## src/rtl/fetch_pkg.sv

```systemverilog
// Shared types and constants for the instruction-fetch front end.
package fetch_pkg;

  localparam logic [31:0] NOP_INSTR        = 32'h0000_0013;
  localparam logic [31:0] DEFAULT_RESET_PC = 32'h0000_0000;

  typedef struct packed {
    logic [31:0] instr;
    logic [31:0] pc;
  } fq_entry_t;

endpackage

```

## src/rtl/fetch_fifo.sv

```systemverilog
// Prefetch queue: synchronous FIFO with synchronous flush and an occupancy count.
module fetch_fifo
  import fetch_pkg::*;
#(
  parameter int  DEPTH   = 4,
  parameter type entry_t = fq_entry_t
) (
  input  logic                   clk,
  input  logic                   rst,
  input  logic                   flush,
  input  logic                   push,
  input  entry_t                 wdata,
  input  logic                   pop,
  output entry_t                 rdata,
  output logic [$clog2(DEPTH):0] count,
  output logic                   empty
);

  localparam int AW = $clog2(DEPTH);

  typedef logic [AW-1:0] ptr_t;
  typedef logic [AW:0]   cnt_t;

  entry_t mem [DEPTH];
  ptr_t   rd_ptr;
  ptr_t   wr_ptr;
  logic   full;
  logic   do_push;
  logic   do_pop;

  assign empty = (count == '0);
  assign full  = (count == cnt_t'(DEPTH));
  // A push into a full queue is accepted only when the head leaves in the same cycle.
  assign do_push = push & (!full | pop);
  assign do_pop  = pop & !empty;
  assign rdata   = mem[rd_ptr];

  always_ff @(posedge clk or posedge rst) begin
    if (rst) begin
      rd_ptr <= '0;
      wr_ptr <= '0;
      count  <= '0;
    end else if (flush) begin
      rd_ptr <= '0;
      wr_ptr <= '0;
      count  <= '0;
    end else begin
      if (do_push) wr_ptr <= wr_ptr + ptr_t'(1);
      if (do_pop)  rd_ptr <= rd_ptr + ptr_t'(1);
      case ({do_push, do_pop})
        2'b10:   count <= count + cnt_t'(1);
        2'b01:   count <= count - cnt_t'(1);
        default: count <= count;
      endcase
    end
  end

  always_ff @(posedge clk) begin
    if (do_push && !flush) mem[wr_ptr] <= wdata;
  end

endmodule

```

## src/rtl/fetch_unit.sv

```systemverilog
// Instruction-fetch front end: fetch PC, one-deep in-flight tracking, issue throttling
// against the prefetch queue, and the decode-side valid/ready handshake.
module fetch_unit
  import fetch_pkg::*;
#(
  parameter int               XLEN     = 32,
  parameter logic [XLEN-1:0]  RESET_PC = XLEN'(DEFAULT_RESET_PC),
  parameter int               FQ_DEPTH = 4
) (
  input  logic                        i_clk,
  input  logic                        i_reset,
  output logic [XLEN-1:0]             o_imem_addr,
  output logic                        o_imem_req,
  input  logic [31:0]                 i_imem_rdata,
  input  logic                        i_redirect,
  input  logic [XLEN-1:0]             i_redirect_pc,
  output logic                        o_instr_valid,
  output logic [31:0]                 o_instr,
  output logic [XLEN-1:0]             o_instr_pc,
  output logic [XLEN-1:0]             o_instr_pc4,
  input  logic                        i_instr_ready,
  output logic [$clog2(FQ_DEPTH):0]   o_fq_count,
  output logic [XLEN-1:0]             o_pc_debug
);

  localparam int CW = $clog2(FQ_DEPTH) + 1;

  typedef struct packed {
    logic [31:0]     instr;
    logic [XLEN-1:0] pc;
  } entry_t;

  typedef logic [CW:0] occ_t;

  logic [XLEN-1:0] fetch_pc;
  logic [XLEN-1:0] inflight_pc;
  logic            inflight;
  entry_t          head;
  entry_t          wdata;
  logic [CW-1:0]   count;
  logic            empty;
  logic            deq;
  logic            issue;
  occ_t            occ;

  // Handshake: the head transfers on a rising edge where o_instr_valid and i_instr_ready
  // are both high; while valid is high and ready low the head fields do not change.
  assign o_instr_valid = !empty;
  assign deq           = o_instr_valid & i_instr_ready;

  // Occupancy after this edge, counting the word already in flight.
  assign occ   = occ_t'(count) + occ_t'(inflight) - occ_t'(deq);
  assign issue = !i_reset & !i_redirect & (occ < occ_t'(FQ_DEPTH));

  assign o_imem_req  = issue;
  assign o_imem_addr = fetch_pc;
  assign o_pc_debug  = fetch_pc;
  assign o_fq_count  = count;

  assign wdata.instr = i_imem_rdata;
  assign wdata.pc    = inflight_pc;

  assign o_instr     = o_instr_valid ? head.instr : NOP_INSTR;
  assign o_instr_pc  = head.pc;
  assign o_instr_pc4 = head.pc + XLEN'(4);

  always_ff @(posedge i_clk or posedge i_reset) begin
    if (i_reset) begin
      fetch_pc    <= RESET_PC;
      inflight    <= 1'b0;
      inflight_pc <= '0;
    end else if (i_redirect) begin
      fetch_pc <= {i_redirect_pc[XLEN-1:2], 2'b00};
      inflight <= 1'b0;
    end else begin
      inflight <= issue;
      if (issue) begin
        inflight_pc <= fetch_pc;
        fetch_pc    <= fetch_pc + XLEN'(4);
      end
    end
  end

  fetch_fifo #(
    .DEPTH   (FQ_DEPTH),
    .entry_t (entry_t)
  ) u_fifo (
    .clk   (i_clk),
    .rst   (i_reset),
    .flush (i_redirect),
    .push  (inflight),
    .wdata (wdata),
    .pop   (deq),
    .rdata (head),
    .count (count),
    .empty (empty)
  );

endmodule

```

## config.mk

```make
export PLATFORM = asap7
export DESIGN_NAME = fetch_unit
export DESIGN_NICKNAME = d
export VERILOG_FILES = /design/src/rtl/fetch_pkg.sv /design/src/rtl/fetch_fifo.sv /design/src/rtl/fetch_unit.sv
export SDC_FILE = /design/constraint.sdc
export NUM_CORES = 1
export LEC_CHECK = 0
export ABC_AREA = 1
export BUFFER_PORTS_ARGS = -buffer_cell BUFx2_ASAP7_75t_R
export CAP_MARGIN = 15
export CORE_MARGIN = 1
export CORE_UTILIZATION = 53
export CORNER = WC
export DETAILED_ROUTE_END_ITERATION = 7
export PLACE_DENSITY = 0.87
export SETUP_SLACK_MARGIN = 50.0
export SYNTH_ARGS = -nofsm -noshare
export SYNTH_HDL_FRONTEND = slang
export SYNTH_SLANG_ARGS = --single-unit
```

## constraint.sdc

```tcl
# times in ps, capacitances in fF
create_clock -name i_clk -period 530 [get_ports i_clk]
set_clock_uncertainty 10 [all_clocks]
set_input_delay 79.5 -clock i_clk [delete_from_list [all_inputs] [get_ports i_clk]]
set_output_delay 79.5 -clock i_clk [all_outputs]
set_load 1 [all_outputs]
```

==> metrics.cfg, run 1 <==
[hold_path]
holdPathStages=3
hp-class=in2reg
hold_end=u_fifo.mem[0][42]
hp-start=i_imem_rdata[10]

[detailed_routing]
wl_m2_mm=1.98
drt_first_pass_iters=4
wl_m3_mm=2.73
avgRoutedWirePerCell_um=2.18
dr.first_iter.drc_count=391
vias=18000
totalWireLength_mm=5.50
ant_nets=0
viasPerCell=7.14
wl_m4_um=650
drc=0

[clock_tree]
numClockSinks=316
root_buffer=BUFx8
htreeDepth=1
cts_buffer_depth=3
clkSlewWorstSetupHoldPaths_ps=24
insertion_delay_ps=124
cts_buffers=19
cts_tree=done

[sta]
max_freq_mhz=1350
worstMarginPinSlew_ps=216
setup_ws_ps=-209
fin_crit_ps=739
setup_tns_ps=-8845
slew_violations=0
rsz0062_at_grt=yes
hold_violations=0
period_share_pct=139
setup_viol=93
relSlewSlack_pct=32.5

[floorplan]
die_w_um=23.5
pin_count=233
start_util_pct=53.4
die_y_um=23.5
dieArea_um2=551
core_um2=457
placementRows=79

[critical_path]
worst_path_largest_cell_delay_ps=99
cp.arrival_ps=649
worstPathCellList=BUFx6f, INVx8, BUFx6f, NOR2x1, NOR2x1, NOR2x1, NAND2x1, NOR2x1, NAND2x1, NOR2x2, XOR2x2, BUFx2
critPathBufInv=4
startpoint_type=register
r2r_setup_slack_ps=12
critPathCaptureType=output port
crit-reg2reg-launch=u_fifo.count[1]
reg2regPathDepth=9
path_max_fanout=7
cpLargestDelayFamily=simple AND/OR/NAND/NOR gates
cp_common_cell=NOR2x1
crit_slowest_cell=DFFASRHQNx1
critical_path_depth=12
required_ps=441
worstReg2RegEnd=u_fifo.mem[2][8]
criticalPathCategory=reg2out

[final_layout]
drive_above_1_share_pct=30.8
seq_area_um2=98.1
antenna_cells=0
multi_input_area_um2=132
fillerInstances=2065
area_growth_pct=20.5
final_cell_mix=NOR2x1 (449), AO21x1 (402), BUFx2 (384)
final_common_cell=NOR2x1
final_nets=2423

[global_routing]
grt_pass1_wl_mm=8.57
grt_max_degree=61
grt_pass1_vias=16800
grt_overflow_total=0
grt_util_all_layers_pct=11.6

[place]
dp_hpwl_mm=3.89
pre_cts_slack_ps=-95.7
place.gp.congestion=0.570
port_buffers=222

[synth]
synth_top_flop_cell=DFFHQNx1
avgSynthCellArea_um2=0.128
synth.top_cells.by_area=DFFHQNx1 (30%), NOR2x1 (17%), AO21x1 (14%)
yosysTopAreaCell=DFFHQNx1
ys_warn_count=1
ys_ff_latch=316
yosysSeqAreaShare_pct=40.2
synth.distinct_cells=33
syn_area_um2=244
yosys.area.top_type_share_pct=29.6
synthCells=1908
synth-async-reset-ratio_pct=21.5

[power]
internal-power_mw=1.48
p_clk_share_pct=18.2
peakVddDrop_mv=5.29
seqPwrFrac_pct=40.3
powerDensity_nw_per_um2=7560
p_sw_share_pct=33.5
power.switching_mw=0.746
leakage_nw=3500
p_comb_share_pct=41.5

[status]
violations=setup timing
status=finished, violations left

[flow_run]
cap_viol_max_count=0

==> final cells by class <==
class / instances / area share (%)
tie: 76 / 1.13
sequential: 316 / 33.3
timing repair buffer: 508 / 15.1
inverter: 93 / 1.48
clock buffer: 27 / 2.32
tap: 158 / 1.57
timing repair inverter: 2 / 0.0545
multi-input combinational: 1339 / 44.8
clock inverter: 6 / 0.248
==> synthesized netlist by cell type, types with 2 or more instances <==
| cell type | count |
|---|---|
| OA21x2 | 18 |
| BUFx12f | 4 |
| NOR3x1 | 2 |
| NAND3x1 | 7 |
| AND2x2 | 55 |
| OAI22x1 | 19 |
| INVx1 | 91 |
| BUFx6f | 7 |
| NAND2x2 | 6 |
| AO21x1 | 402 |
| DFFHQNx1 | 248 |
| AND3x1 | 27 |
| BUFx3 | 11 |
| NOR2x2 | 17 |
| DFFASRHQNx1 | 68 |
| AOI21x1 | 64 |
| NOR3x2 | 3 |
| NAND2x1 | 92 |
| BUFx4f | 5 |
| OR3x1 | 8 |
| AOI22x1 | 9 |
| OAI21x1 | 88 |
| BUFx2 | 131 |
| NOR2x1 | 484 |
| XOR2x2 | 34 |
==> worst max path at each step <==
stage,startpoint,end,slack [ps]
2_1_floorplan,u_fifo.rd_ptr[0],o_instr_pc4[24],-27
3_3_place_gp,u_fifo.rd_ptr[1],o_instr_pc4[15],-85
3_5_place_dp,u_fifo.rd_ptr[1],o_instr_pc4[15],-96
4_1_cts,u_fifo.rd_ptr[0],o_instr_pc4[27],-201
5_1_grt,u_fifo.rd_ptr[0],o_instr_pc4[30],-232
6_report,u_fifo.rd_ptr[0],o_instr_pc4[17],-209
==> logic make-up (layout without fill, tap and decap cells) <==
group	after synthesis	after routing	share of synthesized area [%]
AO/OA/AOI/OAI	602	602	24.2
XOR/XNOR	34	34	2.23
buffers and inverters	251	636	7.11
flip-flops	316	316	40.2
other	2	76	0.0358
AND/OR/NAND/NOR	703	703	26.3
==> per-stage QoR <==
step	utilization [%]	total power, mW	hold slack (ps)	std cells	area (um^2)
after CTS	63.7	2.20	5.95	2515	291
after global routing	64.3	2.30	4.74	2525	294
after global placement	59.5	1.75	80.5	2384	272
after floorplan	-	1.53	74.4	1982	250
after detailed placement	59.5	1.76	81.8	2384	272
final	64.3	2.23	11.3	2525	294
==> sequential cells by signal, summed over array words and instances (netlist names) <==
| name | count |
|---|---|
| o_imem_addr | 30 |
| inflight | 1 |
| u_fifo.wr_ptr | 2 |
| u_fifo.rd_ptr | 2 |
| inflight_pc | 30 |
| u_fifo.mem | 248 |
| u_fifo.count | 3 |
==> power groups by stage <==
stage          Clock, mW  Combinational [mW]  Sequential [mW]
6_report           0.405               0.923            0.897
5_1_grt            0.424               0.969            0.905
4_1_cts            0.408               0.901            0.896
3_5_place_dp           0               0.857            0.908
3_3_place_gp           0               0.846            0.905
2_1_floorplan          0               0.629            0.896
==> timing repair <==
item | 4_1_cts | 5_1_grt
setup endpoints to repair | 292 | 373
cloned | 3 | 3
hold buffers | 75 | 0
setup buffers | 20 | 7
hold endpoints to repair | 184 | 0
pin swaps | 44 | 20
gates resized for setup | 107 | 62
==> per-layer routing <==
metal	global-route usage (%)	vias up
M2	27.4	9740
M5	1.99	2
M7	0	-
M3	24.3	1172
M1	-	6976
M6	0	0
M4	2.92	148
==> worst register-to-register path: cells and delay by family (launching register included) <==
kind / cells / stage delay (ps)
flops: 1 / 99
compound gates: 2 / 77
simple gates: 6 / 242
buf+inv: 1 / 77
No activity file was read; power rests on OpenSTA's default activity.
==> run 2, diff against run 1 <==
Settings changed: CORE_UTILIZATION 53 to 54, PLACE_DENSITY 0.87 to 0.88, SYNTH_HIERARCHICAL set to 1, SYNTH_MINIMUM_KEEP_SIZE set to 0.
==> run 2 against run 1 <==
Compared with the run above: the flow still finishes with violations (setup timing); largest cell class unchanged; critical path depth did not move; sequential share of layout area down 2.1 points; sequential power up 20%; clock-buffer cell count fell by 3; sequential cell count increased by 8; synthesized cell count increased by 13%; worst hold slack got worse by 6.8 ps; clock power is essentially flat; non-clock buffer count up 13.
==> metrics.cfg, run 2 <==
[synth]
synth-compound-area-share_pct=28.5
avgSynthCellArea_um2=0.123
synth.top_cells.by_area=DFFHQNx1 (28%), OAI21x1 (13%), AO21x1 (13%)
synth.distinct_cells=34
synth_comb_area_leader=compound AO/OA/AOI/OAI gates
synth_top_flop_cell=DFFHQNx1
yosys.area.top_type_share_pct=28.3
synth_fa_ha_area_share_pct=0
synth_xor_area_share_pct=2.55
yosysSeqAreaShare_pct=38.1
syn_area_um2=264
synthCells=2150
synth-async-reset-ratio_pct=21.0
synth_common_cells=AO21x1 (386), OAI21x1 (291), INVx1 (288)
yosysMostFrequentCell=AO21x1
ys_ff_latch=324
yosysTopAreaCell=DFFHQNx1
yosys.area_share.simple_pct=19.8
ys_warn_count=33

[sta]
relSlewSlack_pct=14.7
rsz0062_at_grt=yes
hold_ws_ps=4.42
period_share_pct=143
setup_viol=216
slew_violations=0
fin_crit_ps=756
hold_violations=0
max_freq_mhz=1320
worstMarginPinSlew_ps=273
setup_ws_ps=-226

[place]
post_dp_cell_area_um2=294
dp_cells=2617
place.gp.congestion=0.563
dp_hpwl_mm=4.47
port_buffers=226
pre_cts_slack_ps=-109

[detailed_routing]
drc=0
drt_first_pass_iters=4
totalWireLength_mm=6.56
vias=20200
dr.first_iter.drc_count=363
avgRoutedWirePerCell_um=2.37
ant_nets=0
viasPerCell=7.28

[global_routing]
grt.busiest_layer=M2
grt_pass1_vias=19000
grt.m4_usage_pct=3.57
grt_pass1_wl_mm=9.90
use_m2_pct=29.0
grt_overflow_total=0
grt_util_all_layers_pct=13.0
grt_max_degree=65
gr-usage-m3_pct=28.0

[floorplan]
placementRows=81
pin_count=233
start_util_pct=54.8
core_um2=482
die_w_um=24.1
dieArea_um2=581
die_y_um=24.1

[critical_path]
crit-reg2reg-launch=u_fifo/count[1]
startpoint=u_fifo/rd_ptr[0]
path_max_fanout=13
critPathCaptureType=output port
worstReg2RegEnd=u_fifo/mem[0][36]
startpoint_type=register
reg2regPathDepth=11
r2r_setup_slack_ps=-27
required_ps=441
criticalPathCategory=reg2out
cp.arrival_ps=666

[power]
peakVddDrop_mv=8.81
powerDensity_nw_per_um2=9640
leakage_nw=3840
power.total_mw=3.10

[final_layout]
area_growth_pct=21.8
fin_cells=2768
final_area_um2=321
final_common_cell=AO21x1
fillerInstances=1928
drive_above_1_share_pct=34.3
regMostFlops=u_fifo/mem
largest_reg_flops=256
antenna_cells=0
final_cell_mix=AO21x1 (386), BUFx2 (349), OAI21x1 (291)
final_nets=2665

[flow_run]
cap_viol_max_count=0

[clock_tree]
numClockSinks=324
cts_tree=done
htreeDepth=1
root_buffer=BUFx8
cts_buffers=19
cts_buffer_depth=3
insertion_delay_ps=130
clkSlewWorstSetupHoldPaths_ps=26

[status]
status=finished, violations left
violations=setup timing

[hold_path]
hp-class=in2async

[run 2: changes by cell type after synthesis, sizes merged, moves of 11 or more]
cell,previous run,this run
NOR2,501,201
OAI21,88,291
INV,93,294
NAND2,98,224
AND2,55,86
AOI21,64,37
OAI22,19,0
AO21,402,386
BUF,158,172
OA21,18,29
XNOR2,0,11
[run 2: how the worst max path moves through the flow]
stage,end,slack [ps]
6_report,o_instr_pc4[31],-226
5_1_grt,o_instr_pc4[27],-243
4_1_cts,o_instr_pc4[17],-208
3_5_place_dp,o_instr_pc4[29],-109
3_3_place_gp,o_instr_pc4[18],-99
2_1_floorplan,o_instr_pc4[18],-77
[run 2: area by class of cell]
type | count | area (um^2) | area share (%)
Sequential cell | 324 | 100 | 31.3
Tap cell | 162 | 4.72 | 1.47
Multi-Input combinational cell | 1357 | 144 | 44.8
Inverter | 294 | 13.3 | 4.14
Tie cell | 78 | 3.41 | 1.06
Timing Repair Buffer | 521 | 48.1 | 15.0
Clock inverter | 6 | 0.773 | 0.241
Clock buffer | 24 | 6.47 | 2.02
Timing Repair inverter | 2 | 0.160 | 0.0499
[run 2: where the power goes]
group	switching [mW]	total [mW]	internal [mW]
combinational	0.773	1.61	0.831
sequential	0.165	1.08	0.918
clock	0.199	0.405	0.205
total	1.14	3.10	1.95
[run 2: logic make-up (layout without fill, tap and decap cells)]
kind of cell              count (synthesis)  in the layout
AOI/OAI and AO/OA                       744            744
xor gates and xnor gates                 42             42
buffers and inverters                   466            847
DFF                                     324            324
other                                     3             78
and+or+nand+nor                         571            571
[run 2: metal layers]
metal | share of wire [%] | routed length, um
M7 | 0 | 0
M6 | 0 | 0
M5 | 3.0 | 198
M4 | 13 | 820
M3 | 51 | 3370
M2 | 33 | 2170
[run 2: what timing repair did]
item	4_1_cts	5_1_grt
gates cloned	10	4
setup endpoints to repair	408	413
endpoints found under the hold margin	195	7
setup buffers	29	7
pin swaps	54	35
resized for setup	188	114
hold buffers	65	6
[run 2: worst max-delay path: stages (launching register included)]
cell	delay [ps]
DFFASRHQNx1	94
BUFx6f	45
BUFx3	42
BUFx12f	33
AO21x1	36
NAND2x1	27
BUFx3	34
BUFx3	24
AND4x1	54
AND3x4	50
NAND2x1	19
XNOR2x2	46
BUFx3	25
[run 2: metrics by stage]
stage                     TNS (ps)  util (%)
after floorplan              -3903         -
after global placement       -2407      61.0
after detailed placement     -2988      61.0
after CTS                   -13101      65.5
after global routing        -17283      66.7
final                       -13248      66.7
==> run 3, diff against run 2 <==
Settings changed: CELL_PAD_IN_SITES_DETAIL_PLACEMENT set to 1, CELL_PAD_IN_SITES_GLOBAL_PLACEMENT set to 2, CORE_UTILIZATION 54 to 35.
==> run 3 against run 2 <==
Compared with the run above: the flow still finishes with violations (setup timing); first-iteration DRC count decreased by 2.5%; via count down 2.8%; setup slack worse by 4.9 ps; critical path type unchanged.
==> metrics.cfg, run 3 (synthesized netlist as in run 2, its figures left out) <==
[critical_path]
required_ps=441
critPathCaptureType=output port
path_max_fanout=13
worst_path_largest_cell_delay_ps=97
startpoint_type=register
worstPathCellList=BUFx6f, BUFx4f, AO21x1, AO21x1, NAND2x2, AND4x1, BUFx3, AND3x1, NAND2x1, XNOR2x2, BUFx3
crit-reg2reg-launch=u_fifo/count[0]
cpLargestDelayFamily=buffers and inverters
criticalPathCategory=reg2out
crit_slowest_cell=DFFASRHQNx1
r2r_setup_slack_ps=-23
cp.arrival_ps=671
critPathBufInv=4
worstReg2RegEnd=u_fifo/mem[2][26]
reg2regPathDepth=12

[floorplan]
die_w_um=29.5
pin_count=233
core_um2=747
start_util_pct=35.3
die_y_um=29.5
dieArea_um2=868
placementRows=101

[hold_path]
holdPathStages=4
hp-start=i_imem_rdata[27]
hp-class=in2reg
hold_end=u_fifo/mem[2][59]

[final_layout]
final_area_um2=329
postLayoutCoreUtil_pct=44.0
final_cell_mix=AO21x1 (386), BUFx2 (382), OAI21x1 (291)
fillerInstances=4761
area_growth_pct=24.5
antenna_cells=0
largest_reg_flops=256
final_common_cell=AO21x1
drive_above_1_share_pct=35.3
regMostFlops=u_fifo/mem
final_nets=2717

[detailed_routing]
vias=19600
wl_m2_mm=2.71
totalWireLength_mm=6.86
viasPerCell=6.72
drc=0
dr.first_iter.drc_count=354
wl_m4_um=494
wl_m3_mm=3.48
ant_nets=0
avgRoutedWirePerCell_um=2.35
drt_first_pass_iters=4

[global_routing]
grt_util_all_layers_pct=9.33
grt.m4_usage_pct=1.89
grt_max_degree=51
gr-usage-m3_pct=20.2
grt_overflow_total=0
use_m2_pct=21.3
grt_pass1_vias=19500
grt.busiest_layer=M2
grt_pass1_wl_mm=10.5

[status]
violations=setup timing
status=finished, violations left

[clock_tree]
insertion_delay_ps=131
cts_buffers=21
root_buffer=BUFx8
clkSlewWorstSetupHoldPaths_ps=23
cts_tree=done
htreeDepth=1
numClockSinks=324
cts_buffer_depth=3

[place]
port_buffers=226
dp_hpwl_mm=5.06
post_dp_cell_area_um2=299
pre_cts_slack_ps=-121
place.gp.congestion=0.583

[sta]
relSlewSlack_pct=25.9
fin_crit_ps=761
slew_violations=0
rsz0062_at_grt=yes
max_freq_mhz=1310
hold_violations=0
setup_viol=224
period_share_pct=144
hold_ws_ps=4.80
worstMarginPinSlew_ps=237
setup_ws_ps=-231

[power]
peakVddDrop_mv=4.51
leakage_nw=3900
powerDensity_nw_per_um2=9580

[flow_run]
cap_viol_max_count=0

-- run 3: how the worst max path moves through the flow --
stage,depth (start not counted),endpoint,start,slack (ps)
finish,11,o_instr_pc4[29],u_fifo/rd_ptr[0],-231
global route,14,o_instr_pc4[24],u_fifo/rd_ptr[0],-254
CTS,13,o_instr_pc4[29],u_fifo/rd_ptr[0],-218
detailed placement,10,o_instr_pc4[18],u_fifo/rd_ptr[0],-121
global placement,13,o_instr_pc4[24],u_fifo/rd_ptr[0],-110
floorplan,11,o_instr_pc4[18],u_fifo/rd_ptr[0],-77
-- run 3: routing by layer --
metal  up-vias  part of all wire, %
M2       10800                   39
M4         174                  7.2
M3         873                   51
M1        7717                    -
M5           0                  2.6
M6           0                    0
M7           -                    0
-- run 3: per-stage QoR --
| step | power [mW] | TNS (ps) | std cells |
|---|---|---|---|
| finish | 3.15 | -12954 | 2916 |
| floorplan | 2.13 | -3903 | 2225 |
| global route | 3.26 | -18572 | 2916 |
| CTS | 3.08 | -12576 | 2887 |
| global placement | 2.48 | -3093 | 2724 |
| detailed placement | 2.51 | -3295 | 2724 |
-- run 3: timing repair --
item	4_1_cts	5_1_grt
endpoints found under the setup margin	412	415
resized for setup	168	115
pin swaps	49	37
setup buffers	26	26
endpoints found under the hold margin	202	3
gates cloned	5	0
hold buffers	95	3
-- run 3: area by class of cell --
class | count | area (um^2) | area share (%)
clock buffers | 29 | 7.63 | 2.32
clock inverters | 8 | 0.962 | 0.293
inverters | 294 | 13.3 | 4.06
multi-input cells | 1357 | 143 | 43.7
flip-flops and latches | 324 | 100 | 30.6
well taps | 253 | 7.38 | 2.25
tie cells | 78 | 3.41 | 1.04
repair buffers | 572 | 51.8 | 15.8
repair inverters | 1 | 0.102 | 0.0311
-- run 3: where the power goes --
part	internal, mW	total (mW)	switching (mW)
Clock	0.243	0.457	0.214
Sequential	0.918	1.08	0.163
Combinational	0.849	1.61	0.756
Total	2.01	3.15	1.13
-- run 3: worst min-delay path, delay by kind of cell --
kind                   cells  cell delay, ps
buffers and inverters      3              71
AO/OA/AOI/OAI              1              15
